## src/rtl/clock_key_pkg.sv

```systemverilog
// Shared types and codes for the front-panel key controller of the millennium clock.
package clock_key_pkg;

    typedef enum logic [1:0] {
        StRun    = 2'b00,
        StEditF1 = 2'b01,
        StEditF2 = 2'b10,
        StEditF3 = 2'b11
    } key_state_e;

    localparam logic [1:0] FieldNone = 2'b00;
    localparam logic [1:0] FieldF1   = 2'b01;
    localparam logic [1:0] FieldF2   = 2'b10;
    localparam logic [1:0] FieldF3   = 2'b11;

    localparam logic ViewTime = 1'b0;
    localparam logic ViewDate = 1'b1;

    // SET walks RUN -> F1 -> F2 -> F3 -> RUN.
    function automatic key_state_e next_edit_state(input key_state_e cur);
        key_state_e nxt;
        unique case (cur)
            StRun:    nxt = StEditF1;
            StEditF1: nxt = StEditF2;
            StEditF2: nxt = StEditF3;
            StEditF3: nxt = StRun;
            default:  nxt = StRun;
        endcase
        return nxt;
    endfunction

    function automatic logic [1:0] field_code(input key_state_e cur);
        logic [1:0] code;
        unique case (cur)
            StRun:    code = FieldNone;
            StEditF1: code = FieldF1;
            StEditF2: code = FieldF2;
            StEditF3: code = FieldF3;
            default:  code = FieldNone;
        endcase
        return code;
    endfunction

endpackage

```

## src/rtl/clock_key_ctrl_debounce.sv

```systemverilog
// Per-button synchronizer and debouncer; emits a one-cycle event when a press is accepted.
module key_debounce #(
    parameter int unsigned DEBOUNCE_CYCLES = 1_000_000
) (
    input  logic clk,
    input  logic rst_n,
    input  logic key_n,
    output logic stable,
    output logic press_evt
);

    localparam int unsigned CntW = (DEBOUNCE_CYCLES > 1) ? $clog2(DEBOUNCE_CYCLES) : 1;
    localparam logic [CntW-1:0] CntLast = CntW'(DEBOUNCE_CYCLES - 1);

    logic            sync1_q, sync2_q;
    logic            s;
    logic            stable_q, stable_d;
    logic            evt_q, evt_d;
    logic [CntW-1:0] cnt_q, cnt_d;

    assign s = ~sync2_q;

    always_comb begin
        stable_d = stable_q;
        evt_d    = 1'b0;
        cnt_d    = '0;
        if (s != stable_q) begin
            if (cnt_q == CntLast) begin
                stable_d = s;
                evt_d    = s;
            end else begin
                cnt_d = cnt_q + 1'b1;
            end
        end
    end

    // Synchronizer resets to the released (high) level so reset never looks like a press.
    always_ff @(posedge clk or negedge rst_n) begin
        if (!rst_n) begin
            sync1_q  <= 1'b1;
            sync2_q  <= 1'b1;
            stable_q <= 1'b0;
            evt_q    <= 1'b0;
            cnt_q    <= '0;
        end else begin
            sync1_q  <= key_n;
            sync2_q  <= sync1_q;
            stable_q <= stable_d;
            evt_q    <= evt_d;
            cnt_q    <= cnt_d;
        end
    end

    assign stable    = stable_q;
    assign press_evt = evt_q;

endmodule

```

## src/rtl/clock_key_ctrl.sv

```systemverilog
// Front-panel controller: debounced MODE/SET/UP, edit-mode FSM, UP auto-repeat and edit timeout.
module clock_key_ctrl
    import clock_key_pkg::*;
#(
    parameter int unsigned DEBOUNCE_CYCLES = 1_000_000,
    parameter int unsigned HOLD_CYCLES     = 25_000_000,
    parameter int unsigned REPEAT_CYCLES   = 5_000_000,
    parameter int unsigned TIMEOUT_CYCLES  = 500_000_000
) (
    input  logic       clk,
    input  logic       rst_n,
    input  logic       btn_mode_n,
    input  logic       btn_set_n,
    input  logic       btn_up_n,
    output logic       smh_dmy,
    output logic       dem_chinh,
    output logic [1:0] blink_led,
    output logic       inc_pulse
);

    localparam int unsigned RptMax  = (HOLD_CYCLES > REPEAT_CYCLES) ? HOLD_CYCLES : REPEAT_CYCLES;
    localparam int unsigned RptW    = (RptMax > 1) ? $clog2(RptMax) : 1;
    localparam int unsigned IdleW   = (TIMEOUT_CYCLES > 1) ? $clog2(TIMEOUT_CYCLES) : 1;
    localparam logic [RptW-1:0]  HoldLast   = RptW'(HOLD_CYCLES - 1);
    localparam logic [RptW-1:0]  RepeatLast = RptW'(REPEAT_CYCLES - 1);
    localparam logic [IdleW-1:0] IdleLast   = IdleW'(TIMEOUT_CYCLES - 1);

    logic mode_stable, set_stable, up_stable;
    logic mode_evt, set_evt, up_evt;
    logic unused_stable;

    key_debounce #(.DEBOUNCE_CYCLES(DEBOUNCE_CYCLES)) u_mode_db (
        .clk       (clk),
        .rst_n     (rst_n),
        .key_n     (btn_mode_n),
        .stable    (mode_stable),
        .press_evt (mode_evt)
    );

    key_debounce #(.DEBOUNCE_CYCLES(DEBOUNCE_CYCLES)) u_set_db (
        .clk       (clk),
        .rst_n     (rst_n),
        .key_n     (btn_set_n),
        .stable    (set_stable),
        .press_evt (set_evt)
    );

    key_debounce #(.DEBOUNCE_CYCLES(DEBOUNCE_CYCLES)) u_up_db (
        .clk       (clk),
        .rst_n     (rst_n),
        .key_n     (btn_up_n),
        .stable    (up_stable),
        .press_evt (up_evt)
    );

    assign unused_stable = mode_stable ^ set_stable;

    key_state_e       state_q, state_d;
    logic             view_q, view_d;
    logic             inc_q, inc_d;
    logic             rpt_act_q, rpt_act_d;
    logic             rpt_hold_q, rpt_hold_d;
    logic [RptW-1:0]  rpt_cnt_q, rpt_cnt_d;
    logic [IdleW-1:0] idle_q, idle_d;
    logic             in_edit;
    logic             rpt_lim_hit;
    logic             rpt_fire;

    assign in_edit     = (state_q != StRun);
    assign rpt_lim_hit = rpt_hold_q ? (rpt_cnt_q == HoldLast) : (rpt_cnt_q == RepeatLast);
    assign rpt_fire    = in_edit && rpt_act_q && up_stable && rpt_lim_hit;

    always_comb begin
        state_d    = state_q;
        view_d     = view_q;
        inc_d      = 1'b0;
        rpt_act_d  = rpt_act_q;
        rpt_hold_d = rpt_hold_q;
        rpt_cnt_d  = rpt_cnt_q;
        idle_d     = idle_q;

        // Priority chain: SET > MODE > UP > repeat > timeout.
        if (set_evt) begin
            state_d   = next_edit_state(state_q);
            rpt_act_d = 1'b0;
            idle_d    = '0;
        end else if (mode_evt) begin
            if (!in_edit) begin
                view_d = ~view_q;
            end
            rpt_act_d = 1'b0;
            idle_d    = '0;
        end else if (up_evt && in_edit) begin
            inc_d      = 1'b1;
            rpt_act_d  = 1'b1;
            rpt_hold_d = 1'b1;
            // The press-event cycle counts as the first hold cycle.
            rpt_cnt_d  = RptW'(1);
            idle_d     = '0;
        end else if (rpt_fire) begin
            inc_d      = 1'b1;
            rpt_hold_d = 1'b0;
            rpt_cnt_d  = '0;
            idle_d     = '0;
        end else if (in_edit && (idle_q == IdleLast)) begin
            state_d   = StRun;
            rpt_act_d = 1'b0;
            idle_d    = '0;
        end else begin
            if (rpt_act_q && !rpt_lim_hit) begin
                rpt_cnt_d = rpt_cnt_q + 1'b1;
            end
            if (in_edit) begin
                idle_d = idle_q + 1'b1;
            end
        end

        if (state_d == StRun) begin
            idle_d    = '0;
            rpt_act_d = 1'b0;
        end
        if (!up_stable) begin
            rpt_act_d = 1'b0;
        end
        if (!rpt_act_d) begin
            rpt_hold_d = 1'b1;
            rpt_cnt_d  = '0;
        end
    end

    always_ff @(posedge clk or negedge rst_n) begin
        if (!rst_n) begin
            state_q    <= StRun;
            view_q     <= ViewTime;
            inc_q      <= 1'b0;
            rpt_act_q  <= 1'b0;
            rpt_hold_q <= 1'b1;
            rpt_cnt_q  <= '0;
            idle_q     <= '0;
        end else begin
            state_q    <= state_d;
            view_q     <= view_d;
            inc_q      <= inc_d;
            rpt_act_q  <= rpt_act_d;
            rpt_hold_q <= rpt_hold_d;
            rpt_cnt_q  <= rpt_cnt_d;
            idle_q     <= idle_d;
        end
    end

    assign smh_dmy   = view_q;
    assign dem_chinh = in_edit;
    assign blink_led = field_code(state_q);
    assign inc_pulse = inc_q;

endmodule

```

## config.mk

```make
export PLATFORM = ihp-sg13g2
export DESIGN_NAME = clock_key_ctrl
export DESIGN_NICKNAME = d
export VERILOG_FILES = /design/src/rtl/clock_key_pkg.sv /design/src/rtl/clock_key_ctrl_debounce.sv /design/src/rtl/clock_key_ctrl.sv
export SDC_FILE = /design/constraint.sdc
export NUM_CORES = 1
export LEC_CHECK = 0
export ABC_AREA = 1
export ABC_CLOCK_PERIOD_IN_PS = 1900
export BUFFER_PORTS_ARGS = -buffer_cell sg13g2_buf_2
export CAP_MARGIN = 20
export CELL_PAD_IN_SITES_DETAIL_PLACEMENT = 1
export CELL_PAD_IN_SITES_GLOBAL_PLACEMENT = 2
export CORE_AREA = 20 20 159 231
export CTS_CLUSTER_SIZE = 6
export DETAILED_ROUTE_END_ITERATION = 6
export DIE_AREA = 0 0 179 251
export PLACE_DENSITY = 0.82
export SLEW_MARGIN = 20
export SYNTH_ARGS = -nofsm -noshare
export SYNTH_HDL_FRONTEND = slang
export SYNTH_SLANG_ARGS = --single-unit
```

## constraint.sdc

```tcl
create_clock -name clk -period 1.9 [get_ports clk]
set_input_delay 0.19 -clock clk [delete_from_list [all_inputs] [get_ports clk]]
set_output_delay 0.19 -clock clk [all_outputs]
set_load 0.02 [all_outputs]
```

## ihp-sg13g2_excerpts/config.mk

```make
# From ihp-sg13g2/config.mk (excerpt)
# The design's config.mk overrides what is set with ?=.
export DONT_USE_CELLS += \
sg13g2_lgcp_1 \
sg13g2_sighold \
sg13g2_slgcp_1 \
sg13g2_dfrbp_2
export IO_PLACER_V ?= Metal2
export IO_PLACER_H ?= Metal3
export MIN_ROUTING_LAYER    ?= Metal2
export MAX_ROUTING_LAYER    ?= Metal5
```

## ihp-sg13g2_excerpts/tech.lef

```lef
# From ihp-sg13g2/lef/sg13g2_tech.lef (excerpt)
LAYER Metal1
  TYPE ROUTING ;
  DIRECTION HORIZONTAL ;
  PITCH 0.42 ;
  WIDTH 0.16 ;
END Metal1
LAYER Metal2
  TYPE ROUTING ;
  DIRECTION VERTICAL ;
  PITCH 0.48 ;
  WIDTH 0.20 ;
END Metal2
LAYER Metal3
  TYPE ROUTING ;
  DIRECTION HORIZONTAL ;
  PITCH 0.42 ;
  WIDTH 0.20 ;
END Metal3
LAYER Metal4
  TYPE ROUTING ;
  DIRECTION VERTICAL ;
  PITCH 0.48 ;
  WIDTH 0.20 ;
END Metal4
LAYER Metal5
  TYPE ROUTING ;
  DIRECTION HORIZONTAL ;
  PITCH 0.42 ;
  WIDTH 0.20 ;
END Metal5
# From ihp-sg13g2/lef/sg13g2_stdcell.lef (excerpt)
SITE CoreSite
  CLASS CORE ;
  SIZE 0.48 BY 3.78 ;
END CoreSite
```

## ihp-sg13g2_excerpts/setRC.tcl

```tcl
# From ihp-sg13g2/setRC.tcl (excerpt)
# kohm/um and pF/um, for estimates until the routed wires are extracted.
set_layer_rc -layer Metal2 -resistance 2.53519E-03 -capacitance 1.69121E-04
set_layer_rc -layer Metal3 -resistance 1.54329E-03 -capacitance 1.82832E-04
set_layer_rc -layer Metal4 -resistance 6.31424E-04 -capacitance 1.66454E-04
set_layer_rc -layer Metal5 -resistance 6.84051E-04 -capacitance 8.57431E-05
set_wire_rc -signal -resistance 2.07259E-03 -capacitance 1.73072E-04
set_wire_rc -clock -resistance 2.48603E-03 -capacitance 1.44812E-04
```

## ihp-sg13g2_excerpts/cells.lib

```liberty
/* Excerpt of the cell library that the flow read, with its values unchanged. It holds, for a
   selection of cell families, the type with the most instances after synthesis of the first run.
   Some cells of the worst setup path after synthesis of the first run are included. Delay tables
   are given for some arcs of that path. Further tables are examples, with their first few index
   points only. Other cells, attributes and tables are omitted. */
/* ihp-sg13g2/lib/sg13g2_stdcell_typ_1p20V_25C.lib */
library (sg13g2_stdcell_typ_1p20V_25C) {
  delay_model : table_lookup;
  capacitive_load_unit (1,pf);
  leakage_power_unit : "1pW";
  time_unit : "1ns";
  voltage_unit : "1V";
  nom_temperature : 25;
  nom_voltage : 1.2;
  operating_conditions (sg13g2_stdcell_typ_1p20V_25C) {
    process : 1;
    temperature : 25;
    voltage : 1.2;
  }
  lu_table_template (TIMING_DELAY_7x7ds1) {
    variable_1 : input_net_transition;
    variable_2 : total_output_net_capacitance;
  }
  power_lut_template (passive_POWER_7x1ds1) {
    variable_1 : input_transition_time;
  }
  cell (sg13g2_dfrbpq_1) {
    area : 48.9888;
    cell_leakage_power : 510.516;
    pin (Q) {
      direction : "output";
      function : "IQ";
    }
    pin (CLK) {
      direction : "input";
      capacitance : 0.00276968;
      internal_power () {
        rise_power (passive_POWER_7x1ds1) {
          index_1 ("0.0186, 0.0966");
          values ( \
            "0.0110468, 0.0106605" \
          );
        }
      }
    }
    pin (D) {
      direction : "input";
      capacitance : 0.00141962;
    }
    pin (RESET_B) {
      direction : "input";
      capacitance : 0.00508666;
    }
    ff (IQ,IQN) {
      clear : "RESET_B'";
      clocked_on : "CLK";
      next_state : "D";
    }
  }
  cell (sg13g2_inv_1) {
    area : 5.4432;
    cell_leakage_power : 63.0032;
    pin (Y) {
      direction : "output";
      function : "!(A)";
    }
    pin (A) {
      direction : "input";
      capacitance : 0.00286745;
    }
  }
  cell (sg13g2_inv_8) {
    area : 18.144;
    pin (Y) {
      direction : "output";
      function : "!(A)";
      timing () {
        related_pin : "A";
        timing_sense : negative_unate;
        timing_type : combinational;
        cell_fall (TIMING_DELAY_7x7ds1) {
          index_1 ("0.0186, 0.0966, 0.174, 0.3294, 0.6408, 1.263, 2.5074");
          index_2 ("0.001, 0.1872, 0.312, 0.5184, 0.864, 1.44, 2.4");
          values ( \
            "0.0159371, 0.0723144, 0.107146, 0.164706, 0.26106, 0.421597, 0.689141", \
            "0.0310848, 0.117886, 0.155919, 0.214725, 0.311194, 0.471667, 0.73927", \
            "0.0387197, 0.151832, 0.196554, 0.260868, 0.359994, 0.520693, 0.788143", \
            "0.0482215, 0.202612, 0.260273, 0.338249, 0.449549, 0.617043, 0.885419", \
            "0.0610033, 0.277622, 0.355669, 0.458757, 0.597622, 0.791836, 1.07819", \
            "0.0778976, 0.381385, 0.493128, 0.634615, 0.822966, 1.07065, 1.41234", \
            "0.0993741, 0.516814, 0.678424, 0.88408, 1.14375, 1.48657, 1.93235" \
          );
        }
      }
    }
    pin (A) {
      direction : "input";
      capacitance : 0.0224507;
    }
  }
  cell (sg13g2_nand2_1) {
    area : 7.2576;
    cell_leakage_power : 81.2456;
    pin (Y) {
      direction : "output";
      function : "!(A*B)";
    }
    pin (A) {
      direction : "input";
      capacitance : 0.00288593;
    }
    pin (B) {
      direction : "input";
      capacitance : 0.00297812;
    }
  }
  cell (sg13g2_nand2b_2) {
    area : 14.5152;
    pin (Y) {
      direction : "output";
      function : "!(!A_N*B)";
      timing () {
        related_pin : "B";
        timing_sense : negative_unate;
        timing_type : combinational;
        cell_rise (TIMING_DELAY_7x7ds1) {
          index_1 ("0.0186, 0.0966, 0.174, 0.3294, 0.6408, 1.263, 2.5074");
          index_2 ("0.001, 0.0468, 0.078, 0.1296, 0.216, 0.36, 0.6");
          values ( \
            "0.0202435, 0.0865096, 0.129812, 0.201265, 0.320846, 0.520404, 0.852267", \
            "0.0386663, 0.129232, 0.174052, 0.245891, 0.36561, 0.564777, 0.897035", \
            "0.0476274, 0.162803, 0.213004, 0.287592, 0.407751, 0.60722, 0.939566", \
            "0.0583071, 0.215122, 0.278341, 0.36516, 0.493253, 0.695358, 1.02753", \
            "0.0696699, 0.29076, 0.37596, 0.489502, 0.644076, 0.865425, 1.2064", \
            "0.0788589, 0.387043, 0.50979, 0.664964, 0.869806, 1.14435, 1.532", \
            "0.0788599, 0.503476, 0.67855, 0.903463, 1.19085, 1.56368, 2.05773" \
          );
        }
      }
    }
    pin (A_N) {
      direction : "input";
      capacitance : 0.00219968;
    }
    pin (B) {
      direction : "input";
      capacitance : 0.00561566;
    }
  }
  cell (sg13g2_nor2_1) {
    area : 7.2576;
    cell_leakage_power : 82.9235;
    pin (Y) {
      direction : "output";
      function : "!(A+B)";
    }
    pin (A) {
      direction : "input";
      capacitance : 0.00304068;
    }
    pin (B) {
      direction : "input";
      capacitance : 0.00291906;
    }
  }
}
```

## Word-level counts from Yosys, hierarchy flattened

Index checks and enable logic that the tools add are counted.

- Output and inout port bits: 5
- Input bits: 5
- Logic and storage cells: 117
- Bits in registers: 132

- Equality and inequality tests: 17
- Add/sub/neg operators: 5
- Multiplexer cells: 50
- Reduce and logical (&&, ||, !) cells: 17
- Bitwise logic cells: 6

Operator list:

| kind | count |
|---|---|
| two-way mux 29 bit | 7 |
| two-way mux 25 bit | 7 |
| two-way mux 20 bit | 6 |
| adder 20 x 1 -> 20 bit, second input constant | 3 |
| == test 20 bit, second input constant | 3 |
| adder 29 x 1 -> 29 bit, second input constant | 1 |
| == test 29 bit, second input constant | 1 |
| adder 25 x 1 -> 25 bit, second input constant | 1 |
| == test 25 x 23 -> 1 bit, second input constant | 1 |
| == test 25 bit, second input constant | 1 |
| two-way mux 1 bit | 23 |
| case mux 2 bit (4 select lines) | 2 |
| two-way mux 2 bit | 5 |
| nonzero test 7 bit | 1 |
| logical AND 1 bit | 6 |
| inverter 1 bit | 6 |
| AND reduction 2 bit | 3 |
| AND reduction 3 bit | 2 |
| == test 2 bit, second input constant | 2 |
| zero test 2 bit | 2 |
| != test 2 bit, second input constant | 2 |
| != test 4 x 1 -> 1 bit, second input constant | 1 |
| != test 4 bit, second input constant | 1 |
| AND reduction 4 bit | 1 |
| 5 further kinds | 7 |

## Logic depth before layout (Yosys ltp)

Gate-level depths: netlist of the first run.

- Word-level depth: 13
- Mapped depth: 22
- Depth with buffers taken out: 22

## Modules after synthesis

A second synthesis of the first run with hierarchy kept.

- Cell total of the unflattened synthesis: 683
- Area total of the unflattened synthesis: 10973.5 µm²

Modules (own cells, without submodules):

| module | area each (µm²) | times used | sequential area each (µm²) | cells each |
|---|---|---|---|---|
| key_debounce | 1943.2 | 3 | 1175.7 | 117 |
| clock_key_ctrl | 5143.8 | 1 | 2939.3 | 332 |

## Worst setup path after synthesis of the first run

Ideal clock, no wire load.

- Kind: reg2reg
- From: reg idle_q[2]
- To: reg idle_q[28]
- Data arrival time: 1.772 ns
- Setup time: 0.119 ns
- Cell stages (with the launch flop): 14
- Required time: 1.781 ns
- Buffers on the path: 0
- Slack: 0.009 ns
- Period minus slack after synthesis: 1.891 ns
- Path through: dfrbpq_1 inv_8 nor3_2 nand4_1 nor3_2 nand4_1 nor3_2 nand3_1 nor3_2 nand3_1 nor3_2 nand2_2 nand2b_2 nor2b_2

- Word-level cells in the longest chain between the ends: 9
- Elaborated cells between the ends (all ways): 17
- Those cells by class: 1 x add/sub; 1 x eq/ne; 12 x mux; 3 x reduce/logical

RTL lines:

| element | RTL line | RTL |
|---|---|---|
| start, declared | clock_key_ctrl.sv:64 | `logic [IdleW-1:0] idle_q, idle_d;` |
| start signal, assigned | clock_key_ctrl.sv:147 | `idle_q <= idle_d;` |
| parallel branches: the longest is 8 deep, another holds adder 29 x 1 -> 29 bit | -- |  |
| two-way mux 29 bit (*) | clock_key_ctrl.sv:118 | `if (state_d == StRun) begin` |
| via idle_d[28] | clock_key_ctrl.sv:64 |  |

Mark *: on every way through the listed nets, which the timed path passes. The select of a mux whose other input is x is not followed.
A chain may end at the register's enable or synchronous reset.

## Final worst setup path of the first run

- From: reg idle_q[2]
- To: reg idle_q[26]

The elaborated chain is that of the path after synthesis.

## Cells and area after synthesis of the first run, for the excerpt's cell types

Cells by type:

| cell type | count | total area (µm²) |
|---|---|---|
| nor2_1 | 139 | 1008.8 |
| dfrbpq_1 | 132 | 6466.5 |
| inv_1 | 100 | 544.3 |
| nand2_1 | 73 | 529.8 |
| inv_8 | 1 | 18.1 |
| nand2b_2 | 1 | 14.5 |
| types not in the excerpt (19) | 224 | 2239.0 |
| total | 670 | 10821.1 |

## Worst setup path after synthesis of the first run, arc by arc

Ideal clock, no wire load.

- Kind: reg2reg
- Clock arrival at the launching flip-flop: 0.0000 ns

Arcs:

| cell type | timing arc | edges | slew at the input (ns) | load capacitance (pF) | arc delay (ns) | output arrival (ns) |
|---|---|---|---|---|---|---|
| dfrbpq_1 | CLK->Q | rise->rise | 0.0000 | 0.0259 | 0.2193 | 0.2193 |
| inv_8 | A->Y | rise->fall | 0.1130 | 0.0089 | 0.0366 | 0.2559 |
| nor3_2 | A->Y | fall->rise | 0.0246 | 0.0118 | 0.1200 | 0.3760 |
| nand4_1 | A->Y | rise->fall | 0.1132 | 0.0111 | 0.1723 | 0.5482 |
| nor3_2 | C->Y | fall->rise | 0.1647 | 0.0118 | 0.1357 | 0.6840 |
| nand4_1 | A->Y | rise->fall | 0.1285 | 0.0111 | 0.1772 | 0.8612 |
| nor3_2 | C->Y | fall->rise | 0.1669 | 0.0118 | 0.1363 | 0.9976 |
| nand3_1 | A->Y | rise->fall | 0.1288 | 0.0111 | 0.1461 | 1.1436 |
| nor3_2 | C->Y | fall->rise | 0.1279 | 0.0118 | 0.1272 | 1.2708 |
| nand3_1 | A->Y | rise->fall | 0.1235 | 0.0138 | 0.1632 | 1.4340 |
| nor3_2 | C->Y | fall->rise | 0.1472 | 0.0146 | 0.1454 | 1.5794 |
| nand2_2 | A->Y | rise->fall | 0.1421 | 0.0084 | 0.0774 | 1.6568 |
| nand2b_2 | B->Y | fall->rise | 0.0577 | 0.0027 | 0.0324 | 1.6892 |
| nor2b_2 | B_N->Y | rise->rise | 0.0248 | 0.0014 | 0.0828 | 1.7720 |

- Data arrival time: 1.7720 ns
- Required time: 1.7809 ns
- Slack: 0.0088 ns

==> results of run 1 <==
-- worst paths after layout --
path	end	depth (start not counted)	from	slack (ps)
min	idle_q[10]	1	rst_n	80
min in group clk	u_up_db.sync2_q	0	u_up_db.sync1_q	190
max reg2reg	idle_q[26]	15	idle_q[2]	1
max in group asynchronous	u_mode_db.cnt_q[8]	4	rst_n	1230
min reg2reg	u_up_db.sync2_q	0	u_up_db.sync1_q	190
max	idle_q[26]	15	idle_q[2]	1
-- registers in the layout, summed over array words and instances, names as in the netlist, 2 cells and up --
name,count
rpt_cnt_q,25
u_set_db.cnt_q,20
u_up_db.cnt_q,20
state_q,2
u_mode_db.cnt_q,20
idle_q,29
-- stage by stage --
step	setup TNS, ps	area, sq um	hold slack, ps
after global placement	0	11500	185
after floorplan	0	10800	184
after detailed placement	-934	11500	185
after CTS	0	13200	64.6
final	0	13800	77.8
after global routing	-1730	13800	61.4
-- area by class of cell --
cell class	count	area [sq um]
Multi-Input combinational cell	431	4100
Timing Repair Buffer	142	1140
Clock inverter	4	21.8
Sequential cell	132	6480
Fill cell	1946	15000
Inverter	101	577
Clock buffer	49	1500
-- power by group through the flow --
stage	registers (mW)	logic (mW)	clock network, mW
6_report	3.79	0.0829	3.51
4_1_cts	3.79	0.0845	3.56
5_1_grt	3.79	0.0937	3.71
2_1_floorplan	3.82	0.0208	0
3_5_place_dp	3.82	0.0800	0
3_3_place_gp	3.81	0.0766	0
-- routing by layer --
layer / wire (microns) / share of wire
Metal5: 6 / 0.00031
Metal4: 447 / 0.023
Metal3: 6720 / 0.35
Metal2: 12200 / 0.63
-- kinds of logic after synthesis --
| kind of cell | Yosys count | synth area share |
|---|---|---|
| AND/OR/NAND/NOR | 414 | 0.330 |
| flip-flops | 132 | 0.598 |
| buffers and inverters | 107 | 0.0560 |
| AO/OA/AOI/OAI | 12 | 0.0101 |
| XOR/XNOR | 5 | 0.00671 |
-- cells in the mapped netlist (4+ instances only) --
cell type	n
nor2b_2	18
o21ai_1	4
and2_1	5
buf_1	6
nand2_1	73
nor4_1	12
nor2_1	139
nand4_1	9
a21oi_1	8
nor2b_1	9
dfrbpq_1	132
nor3_1	112
nor3_2	9
nand3_1	17
inv_1	100
xor2_1	4
-- worst register-to-register path: stages, from the launching register on --
cell,delay (ps)
dfrbpq_2,220
inv_8,30
nor3_2,110
nand4_1,110
buf_2,110
nor3_2,90
nand4_1,170
nor3_2,110
nand3_1,130
nor3_2,110
nand3_1,100
buf_4,110
nor3_2,140
buf_1,120
nor2_2,40
nor3_2,70
-- timing repair --
| item | CTS | global route |
|---|---|---|
| hold buffers | 3 | 0 |
| setup endpoints to repair | 46 | 62 |
| pin swaps | 1 | 23 |
| resized for setup | 24 | 80 |
| setup buffers | 12 | 39 |
| hold endpoints to repair | 3 | 0 |
==> results by group, run 1 <==
Outcome
  – Outcome: finished with violations
  – Failing checks: max-fanout violations

Layout
  – Commonest non-fill, non-tap cell in the layout: dfrbpq_1
  – Finished Core Util: 0.479
  – Inserted Diodes: 0
  – NumNets Final: 862
  – Layout area overhead: 27.7%
  – Share of layout cells above drive strength 1: 0.234
  – Non-filler cells, final: 859
  – Commonest non-fill, non-tap cells in the layout: dfrbpq_1 (123), nor2_1 (119), buf_1 (113), nor3_1 (102), inv_1 (96)

Placement
  – Pre-CTS setup slack: -136 ps
  – Port bufs: 9
  – Post-placement cell count: between 700 and 800
  – Placer Congestion: approximately 0.46
  – Final HPWL DP: between 10,000 and 15,000 microns

Die
  – Number of cell rows: 55
  – Well Taps: 0
  – Die area: 44,900 sq um
  – Die Wd: between 150 and 200 microns
  – Initial core utilization: 0.375
  – Height of the die: roughly 250 microns
  – Core area: between 20,000 and 30,000 sq um
  – Boundary Pins: 10

Global route
  – Initial antenna violation count: 0
  – GR Layer Usage Metal4: 0.000301
  – Largest net degree at the start of global routing: 17
  – GRT Resource Usage Total: 0.0584
  – Grt Metal3 use: 0.0761
  – Metal2 Usage GRT: 0.167
  – First-pass GRT wire length: 30,900 microns
  – Number of global-route vias before repair: a little over 5,000
  – Grt total ovfl: 0
  – Busiest grt layer: Metal2

Power
  – Int Pwr: roughly 6.3 mW
  – Peak supply drop: 0.0155 V
  – Sequential power share: 0.513
  – Switching pwr: approximately 1.1 mW
  – Total power: 7.39 mW
  – Power per cell area: 535 nW/um^2
  – Comb pwr share: 0.011
  – Clock network fraction of total power: 0.476
  – Leakage: approximately 930 nW
  – Net Sw Frac: 0.147

Route
  – Via count: between 4,000 and 5,000
  – Total Wirelength: 19,400 microns
  – Number of routed nets with antenna violations: 0
  – Initial drt markers: just under 200
  – Drt drc: 0
  – Avg Vias per Cell: just under 6
  – Drt first pass iters: 4
  – WL per Instance: roughly 23 microns

Critical path
  – CP peak stage delay: 220 ps
  – Worst-path fanout max: 4
  – Critical Path AT: ~2100 ps
  – Most used cell, CP: nor3_2
  – Buffers and inverters on the worst path: 4
  – CP startpoint kind: flop
  – Worst path cell trace: inv_8 > nor3_2 > nand4_1 > buf_2 > nor3_2 > nand4_1 > nor3_2 > nand3_1 > nor3_2 > nand3_1 > buf_4 > nor3_2 > buf_1 > nor2_2 > nor3_2
  – Critical path endpoint category: flop
  – Critical path class: reg2reg
  – CP max-delay cell: dfrbpq_2
  – CP top delay family: simple AND/OR/NAND/NOR gates
  – Worst EP required: between 2000 and 2500 ps

Synth
  – Cell Area, Synth: 10,800 sq um
  – Syn Inst Count: between 600 and 700
  – Sequential area share after synthesis: 0.598
  – Unique masters post-synth: 25
  – Post-synth top area cell: dfrbpq_1
  – Area contributors post-synth: dfrbpq_1 (60%), nor3_1 (9.4%), nor2_1 (9.3%), inv_1 (5.0%), nand2_1 (4.9%)
  – FF+latch count, synth: about 130
  – Syn Area/Cell: about 16 sq um
  – Synth Warn #: 1
  – Top cell type's share of synthesized area: 0.598
  – Main flop type after synthesis: dfrbpq_1
  – Syn Nets: 675

Clock network
  – Clock Latency Late Sink: between 300 and 400 ps
  – Sink Count: 132
  – # H-tree levels: 5
  – CTS tree: done
  – Clk buf depth: 3
  – Root Buffer: buf_8
  – Number of CTS-inserted buffers: 49
  – Reg clk slew, reported paths: 30 ps

Timing
  – Fin crit share: 0.999
  – Crit path time final: between 1500 and 2000 ps
  – Setup violations, final: 0
  – Worst slew pin tran: roughly 240 ps
  – Final WS setup: between 1 and 1.5 ps
  – Relative slew slack: 0.904
  – Final count of hold timing violations: 0
  – Worst Skew: around 9 ps
  – Fmax: 527 MHz
  – RSZ-0062 raised after global routing: yes
  – Fin. max-slew vios: 0
  – Max-fanout violation count: 1

Run
  – MaxCap Viol Count: 0

Min path
  – Min-delay worst type: in2async
No activity file was read; power rests on OpenSTA's default activity.
==> inputs of run 2 (changes only) <==
--- a/config.mk
+++ b/config.mk
@@ -11,10 +11,10 @@
 export CAP_MARGIN = 20
 export CELL_PAD_IN_SITES_DETAIL_PLACEMENT = 1
 export CELL_PAD_IN_SITES_GLOBAL_PLACEMENT = 2
-export CORE_AREA = 20 20 159 231
+export CORE_AREA = 22 22 161 233
 export CTS_CLUSTER_SIZE = 6
 export DETAILED_ROUTE_END_ITERATION = 6
-export DIE_AREA = 0 0 179 251
+export DIE_AREA = 0 0 183 255
 export PLACE_DENSITY = 0.82
 export SLEW_MARGIN = 20
 export SYNTH_ARGS = -nofsm -noshare
==> run 2 against run 1 <==
  * The flow still finishes with violations (max-fanout violations)
  * Non-clock buffer count grew 19
  * Setup slack gained 66 ps
  * Sequential cell count is the same
  * Sequential power is essentially flat
  * Sequential share of layout area shrank 0.25 points
  * Total power shrank 0.13%
  * Fmax grew 3.6%
  * Register-to-register slack gained 70 ps
  * Worst hold slack is essentially flat
==> results by group, run 2 (same netlist as run 1, synthesis figures left out) <==
Critical path
  – R2r setup slk: ~67 ps
  – R2r endpoint: idle_q[28]
  – Worst EP required: ~2100 ps
  – Worst-path fanout max: 4
  – CP startpoint: idle_q[2]
  – Critical path class: reg2reg
  – Critical path endpoint category: flop
  – Critical Path AT: 2070 ps
  – R2R cell count: 13
  – R2r startpoint: idle_q[2]
  – Worst setup path endpoint: idle_q[28]
  – CP startpoint kind: flop

Placement
  – Placer Congestion: 0.485
  – Port bufs: 9
  – Final HPWL DP: 13,700 microns
  – Placed instance area: about 12,000 sq um
  – Post-placement cell count: between 700 and 800

Global route
  – Number of global-route vias before repair: 5,144
  – GRT Resource Usage Total: 0.0576
  – Grt total ovfl: 0
  – First-pass GRT wire length: 31,900 microns
  – Initial antenna violation count: 0
  – Largest net degree at the start of global routing: 17

Layout
  – Commonest non-fill, non-tap cells in the layout: buf_1 (136), nor2_1 (124), dfrbpq_1 (122), nor3_1 (103), inv_1 (97)
  – Share of layout cells above drive strength 1: 0.214
  – Reg with most FFs: idle_q
  – Biggest regs: idle_q (29), rpt_cnt_q (25)
  – Inserted Diodes: 0
  – Non-filler cells, final: approximately 900
  – Commonest non-fill, non-tap cell in the layout: buf_1
  – Max FFs per register: 29
  – Layout area overhead: 28.4%
  – Final Instance Area: ~14,000 sq um
  – NumNets Final: just under 900

Timing
  – Fmax: between 500 and 600 MHz
  – Relative slew slack: 0.896
  – Max-fanout violation count: 1
  – Worst slew pin tran: between 200 and 300 ps
  – Worst Skew: just over 6 ps
  – RSZ-0062 raised after global routing: yes
  – Fin crit share: 0.965
  – Final count of hold timing violations: 0
  – Fin. max-slew vios: 0
  – Setup violations, final: 0
  – Crit path time final: 1830 ps

Route
  – Drt drc: 0
  – Drt first pass iters: 4
  – Initial drt markers: roughly 180
  – Via count: 4,924
  – Number of routed nets with antenna violations: 0
  – Routed wl Metal3: between 6000 and 7000 microns
  – Total Wirelength: roughly 20,000 microns
  – WL per Instance: about 22 microns
  – Wire length on Metal2: between 10,000 and 15,000 microns
  – Metal4 Wirelength: ~270 microns
  – Avg Vias per Cell: around 5.6

Clock network
  – Clock Latency Late Sink: roughly 370 ps
  – Clk buf depth: 3
  – Number of CTS-inserted buffers: 49
  – CTS tree: done
  – Sink Count: around 130
  – # H-tree levels: 5
  – Reg clk slew, reported paths: roughly 20 ps
  – Root Buffer: buf_8

Min path
  – Min-delay worst type: in2async

Die
  – Well Taps: 0
  – Height of the die: about 260 microns
  – Die Wd: 183 microns
  – Initial core utilization: 0.375
  – Boundary Pins: 10
  – Number of cell rows: between 50 and 60
  – Core area: 28,800 sq um
  – Die area: roughly 47,000 sq um

Outcome
  – Failing checks: max-fanout violations
  – Outcome: finished with violations

Power
  – Leakage: about 930 nW
  – Peak supply drop: 0.00726 V
  – Total power: around 7.4 mW
  – Power per cell area: between 500 and 600 nW/um^2

Run
  – MaxCap Viol Count: 0
## run 2: cell types whose count changed in the layout (fill, tap and decap cells not counted), sizes merged
cell,before,now
buf,188,207
## run 2: critical path, stage by stage, from the launching register on
cell and delay (ps):
dfrbpq_2 210, inv_8 30, nor3_2 100, nand4_1 150, nor3_2 130, nand4_1 160
nor3_2 110, nand3_1 130, nor3_2 110, nand3_1 170, nor3_2 180, nand2_2 90
nand2b_2 40, nor2b_2 100
## run 2: power by group
group / total [mW] / internal [mW] / switching (mW)
clock network: 3.50 / 2.50 / 1.00
logic: 0.0873 / 0.0246 / 0.0626
registers: 3.79 / 3.78 / 0.00694
## run 2: what timing repair did
action	in CTS	in global routing
gates resized for setup	29	62
gates cloned	0	0
setup buffers	7	55
hold buffers	3	0
pin swaps	7	22
setup endpoints to repair	59	67
hold endpoints to repair	3	0
## run 2: how the worst min path moves through the flow
stage,startpoint,end,slack [ps],cells past startpoint
finish,rst_n,u_set_db.cnt_q[12],80,1
global route,rst_n,u_set_db.cnt_q[12],60,1
CTS,rst_n,u_set_db.cnt_q[12],60,1
detailed placement,u_up_db.sync1_q,u_up_db.sync2_q,190,0
global placement,u_up_db.sync1_q,u_up_db.sync2_q,190,0
floorplan,u_mode_db.sync1_q,u_mode_db.sync2_q,180,0
## run 2: layout make-up
cell class	instances	area (sq um)
clock inverters	4	21.8
clock buffers	49	1500
inverters	101	575
repair buffers	161	1250
fillers	1960	14900
flip-flops and latches	132	6480
multi-input cells	431	4060
## run 2: metrics by stage
stage | TNS [ps] | setup slack, ps | utilization | hold slack [ps]
floorplan | 0 | 8.82 | - | 184
global placement | -21.6 | -21.6 | 0.399 | 187
detailed placement | -2980 | -215 | 0.399 | 187
CTS | -20.0 | -20.0 | 0.460 | 64.5
global route | -766 | -104 | 0.482 | 55.3
finish | 0 | 66.8 | 0.482 | 77.5
## run 2: metal layers
layer	GRT usage	vias to the layer above	share of wire
Metal1	-	2684	-
Metal2	0.168	2192	0.65
Metal3	0.0734	46	0.33
Metal4	0	2	0.014
Metal5	0	-	0
==> inputs of run 3 (changes only) <==
--- a/config.mk
+++ b/config.mk
@@ -15,7 +15,7 @@
 export CTS_CLUSTER_SIZE = 6
 export DETAILED_ROUTE_END_ITERATION = 6
 export DIE_AREA = 0 0 183 255
-export PLACE_DENSITY = 0.82
+export PLACE_DENSITY_LB_ADDON = 0.1
 export SLEW_MARGIN = 20
 export SYNTH_ARGS = -nofsm -noshare
 export SYNTH_HDL_FRONTEND = slang
==> run 3 against run 2 <==
  * The flow still finishes with violations (max-fanout violations)
  * Clock power about the same
  * Critical path depth increased by 1
  * Design area decreased by 1.8%
  * Worst hold slack improved by 120 ps
  * Setup slack got worse by 60 ps
  * Via count decreased by 3.6%
  * Clock skew increased by 7.2 ps
  * Final cell count decreased by 3.2%
  * Largest power group unchanged
==> results by group, run 3 (same netlist as run 1, synthesis figures left out) <==
Timing
  – Fin. max-slew vios: 0
  – Fin crit share: 0.996
  – Final WS setup: 7.00 ps
  – Setup violations, final: 0
  – Max-fanout violation count: 1
  – RSZ-0062 raised after global routing: yes
  – Worst Skew: about 13 ps
  – Final count of hold timing violations: 0
  – Crit path time final: about 1900 ps
  – Worst slew pin tran: around 260 ps
  – Fmax: between 500 and 600 MHz
  – Final TNS setup: 0 ps
  – Relative slew slack: 0.895

Placement
  – Port bufs: 9
  – Pre-CTS setup slack: -102 ps
  – Final HPWL DP: 13,800 microns
  – Placed instance area: between 10,000 and 15,000 sq um
  – Placer Congestion: 0.481

Die
  – Die Wd: approximately 180 microns
  – Die area: between 40,000 and 50,000 sq um
  – Core area: 28,800 sq um
  – Well Taps: 0
  – Number of cell rows: 55
  – Boundary Pins: 10
  – Height of the die: 255 microns
  – Initial core utilization: 0.375

Clock network
  – Clock Latency Late Sink: approximately 370 ps
  – Reg clk slew, reported paths: 20 ps
  – Sink Count: 132
  – Root Buffer: buf_8
  – CTS tree: done
  – Number of CTS-inserted buffers: between 40 and 50
  – # H-tree levels: 5
  – Clk buf depth: 3

Critical path
  – R2R cell count: 14
  – Worst EP required: between 2000 and 2500 ps
  – Critical Path AT: 2140 ps
  – CP startpoint kind: flop
  – Worst setup path endpoint: rpt_cnt_q[24]
  – Critical path endpoint category: flop
  – R2r endpoint: rpt_cnt_q[24]
  – Critical path class: reg2reg
  – CP startpoint: rpt_cnt_q[1]
  – R2r startpoint: rpt_cnt_q[1]
  – R2r setup slk: around 7.0 ps
  – Worst-path fanout max: 4

Global route
  – Number of global-route vias before repair: just over 5,000
  – GRT Resource Usage Total: 0.0570
  – Initial antenna violation count: 0
  – Grt total ovfl: 0
  – Largest net degree at the start of global routing: 17
  – First-pass GRT wire length: 31,400 microns

Min path
  – Min-delay worst type: reg2reg

Layout
  – Reg with most FFs: idle_q
  – Share of layout cells above drive strength 1: 0.209
  – Final Instance Area: about 14,000 sq um
  – Commonest non-fill, non-tap cells in the layout: nor2_1 (124), dfrbpq_1 (123), buf_1 (112), nor3_1 (107), inv_1 (96)
  – Inserted Diodes: 0
  – NumNets Final: 853
  – Biggest regs: idle_q (29), rpt_cnt_q (25)
  – Layout area overhead: 26.1%
  – Commonest non-fill, non-tap cell in the layout: nor2_1
  – Max FFs per register: 29

Power
  – Power per cell area: 541 nW/um^2
  – Peak supply drop: approximately 0.011 V
  – Leakage: roughly 950 nW

Run
  – MaxCap Viol Count: 0

Route
  – WL per Instance: approximately 22 microns
  – Total Wirelength: around 19,000 microns
  – Initial drt markers: 136
  – Drt first pass iters: 4
  – Drt drc: 0
  – Number of routed nets with antenna violations: 0
  – Avg Vias per Cell: roughly 5.6
  – Via count: between 4,000 and 5,000

Outcome
  – Outcome: finished with violations
  – Failing checks: max-fanout violations
-- run 3: cell types whose count changed in the layout (fill, tap and decap cells not counted), moves of 3 or more --
| cell | previous run | this run |
|---|---|---|
| buf_2 | 19 | 16 |
| nor3_1 | 103 | 107 |
| nor3_2 | 18 | 14 |
| buf_1 | 136 | 112 |
-- run 3: area by class of cell --
| class | count | area (sq um) |
|---|---|---|
| Sequential cell | 132 | 6480 |
| Fill cell | 1936 | 15200 |
| Clock buffer | 49 | 1500 |
| Multi-Input combinational cell | 431 | 4020 |
| Timing Repair Buffer | 133 | 1050 |
| Inverter | 101 | 577 |
| Clock inverter | 4 | 21.8 |
-- run 3: stage by stage --
| step | hold WS [ps] | instances | power (mW) | util |
|---|---|---|---|---|
| finish | 193 | 850 | 7.38 | 0.473 |
| global route | 195 | 850 | 7.58 | 0.473 |
| CTS | 193 | 822 | 7.43 | 0.457 |
| detailed placement | 187 | 765 | 3.90 | 0.401 |
| global placement | 186 | 765 | 3.89 | 0.401 |
| floorplan | 184 | 670 | 3.84 | - |
-- run 3: timing repair --
action	4_1_cts	5_1_grt
hold buffers	3	0
resized for setup	13	67
endpoints found under the hold margin	3	0
setup buffers	1	28
endpoints found under the setup margin	9	64
pin swaps	1	27
-- run 3: how the worst min path moves through the flow --
stage	cells past startpoint	slack (ps)	start	end
after CTS	0	190	u_up_db.sync1_q	u_up_db.sync2_q
final	0	190	u_up_db.sync1_q	u_up_db.sync2_q
after floorplan	0	180	u_mode_db.sync1_q	u_mode_db.sync2_q
after global placement	0	190	u_set_db.sync1_q	u_set_db.sync2_q
after detailed placement	0	190	u_up_db.sync1_q	u_up_db.sync2_q
after global routing	0	200	u_up_db.sync1_q	u_up_db.sync2_q
-- run 3: report_power, final --
part | switching (mW) | internal [mW] | total [mW]
clock | 1.01 | 2.50 | 3.51
combinational | 0.0604 | 0.0224 | 0.0829
sequential | 0.00713 | 3.78 | 3.79
total | 1.08 | 6.30 | 7.38
-- run 3: layer usage --
metal   GRT usage  wire length [microns]  vias to the layer above
Metal5          0                      0                        -
Metal4          0                    137                        0
Metal3     0.0759                   6700                       19
Metal2      0.162                  12200                     2100
Metal1          -                      -                     2630
-- run 3: critical path, stage by stage (launching register included) --
cell      delay (ps)
dfrbpq_2         180
nand2_2           60
nor3_2            90
nand4_1          160
buf_1            110
nor3_2           110
nand4_1          160
nor3_2           130
nand3_1          130
nor3_2           130
nand3_1          140
nor3_2           160
nand2_2           90
nand2_2           30
nor2b_1           90
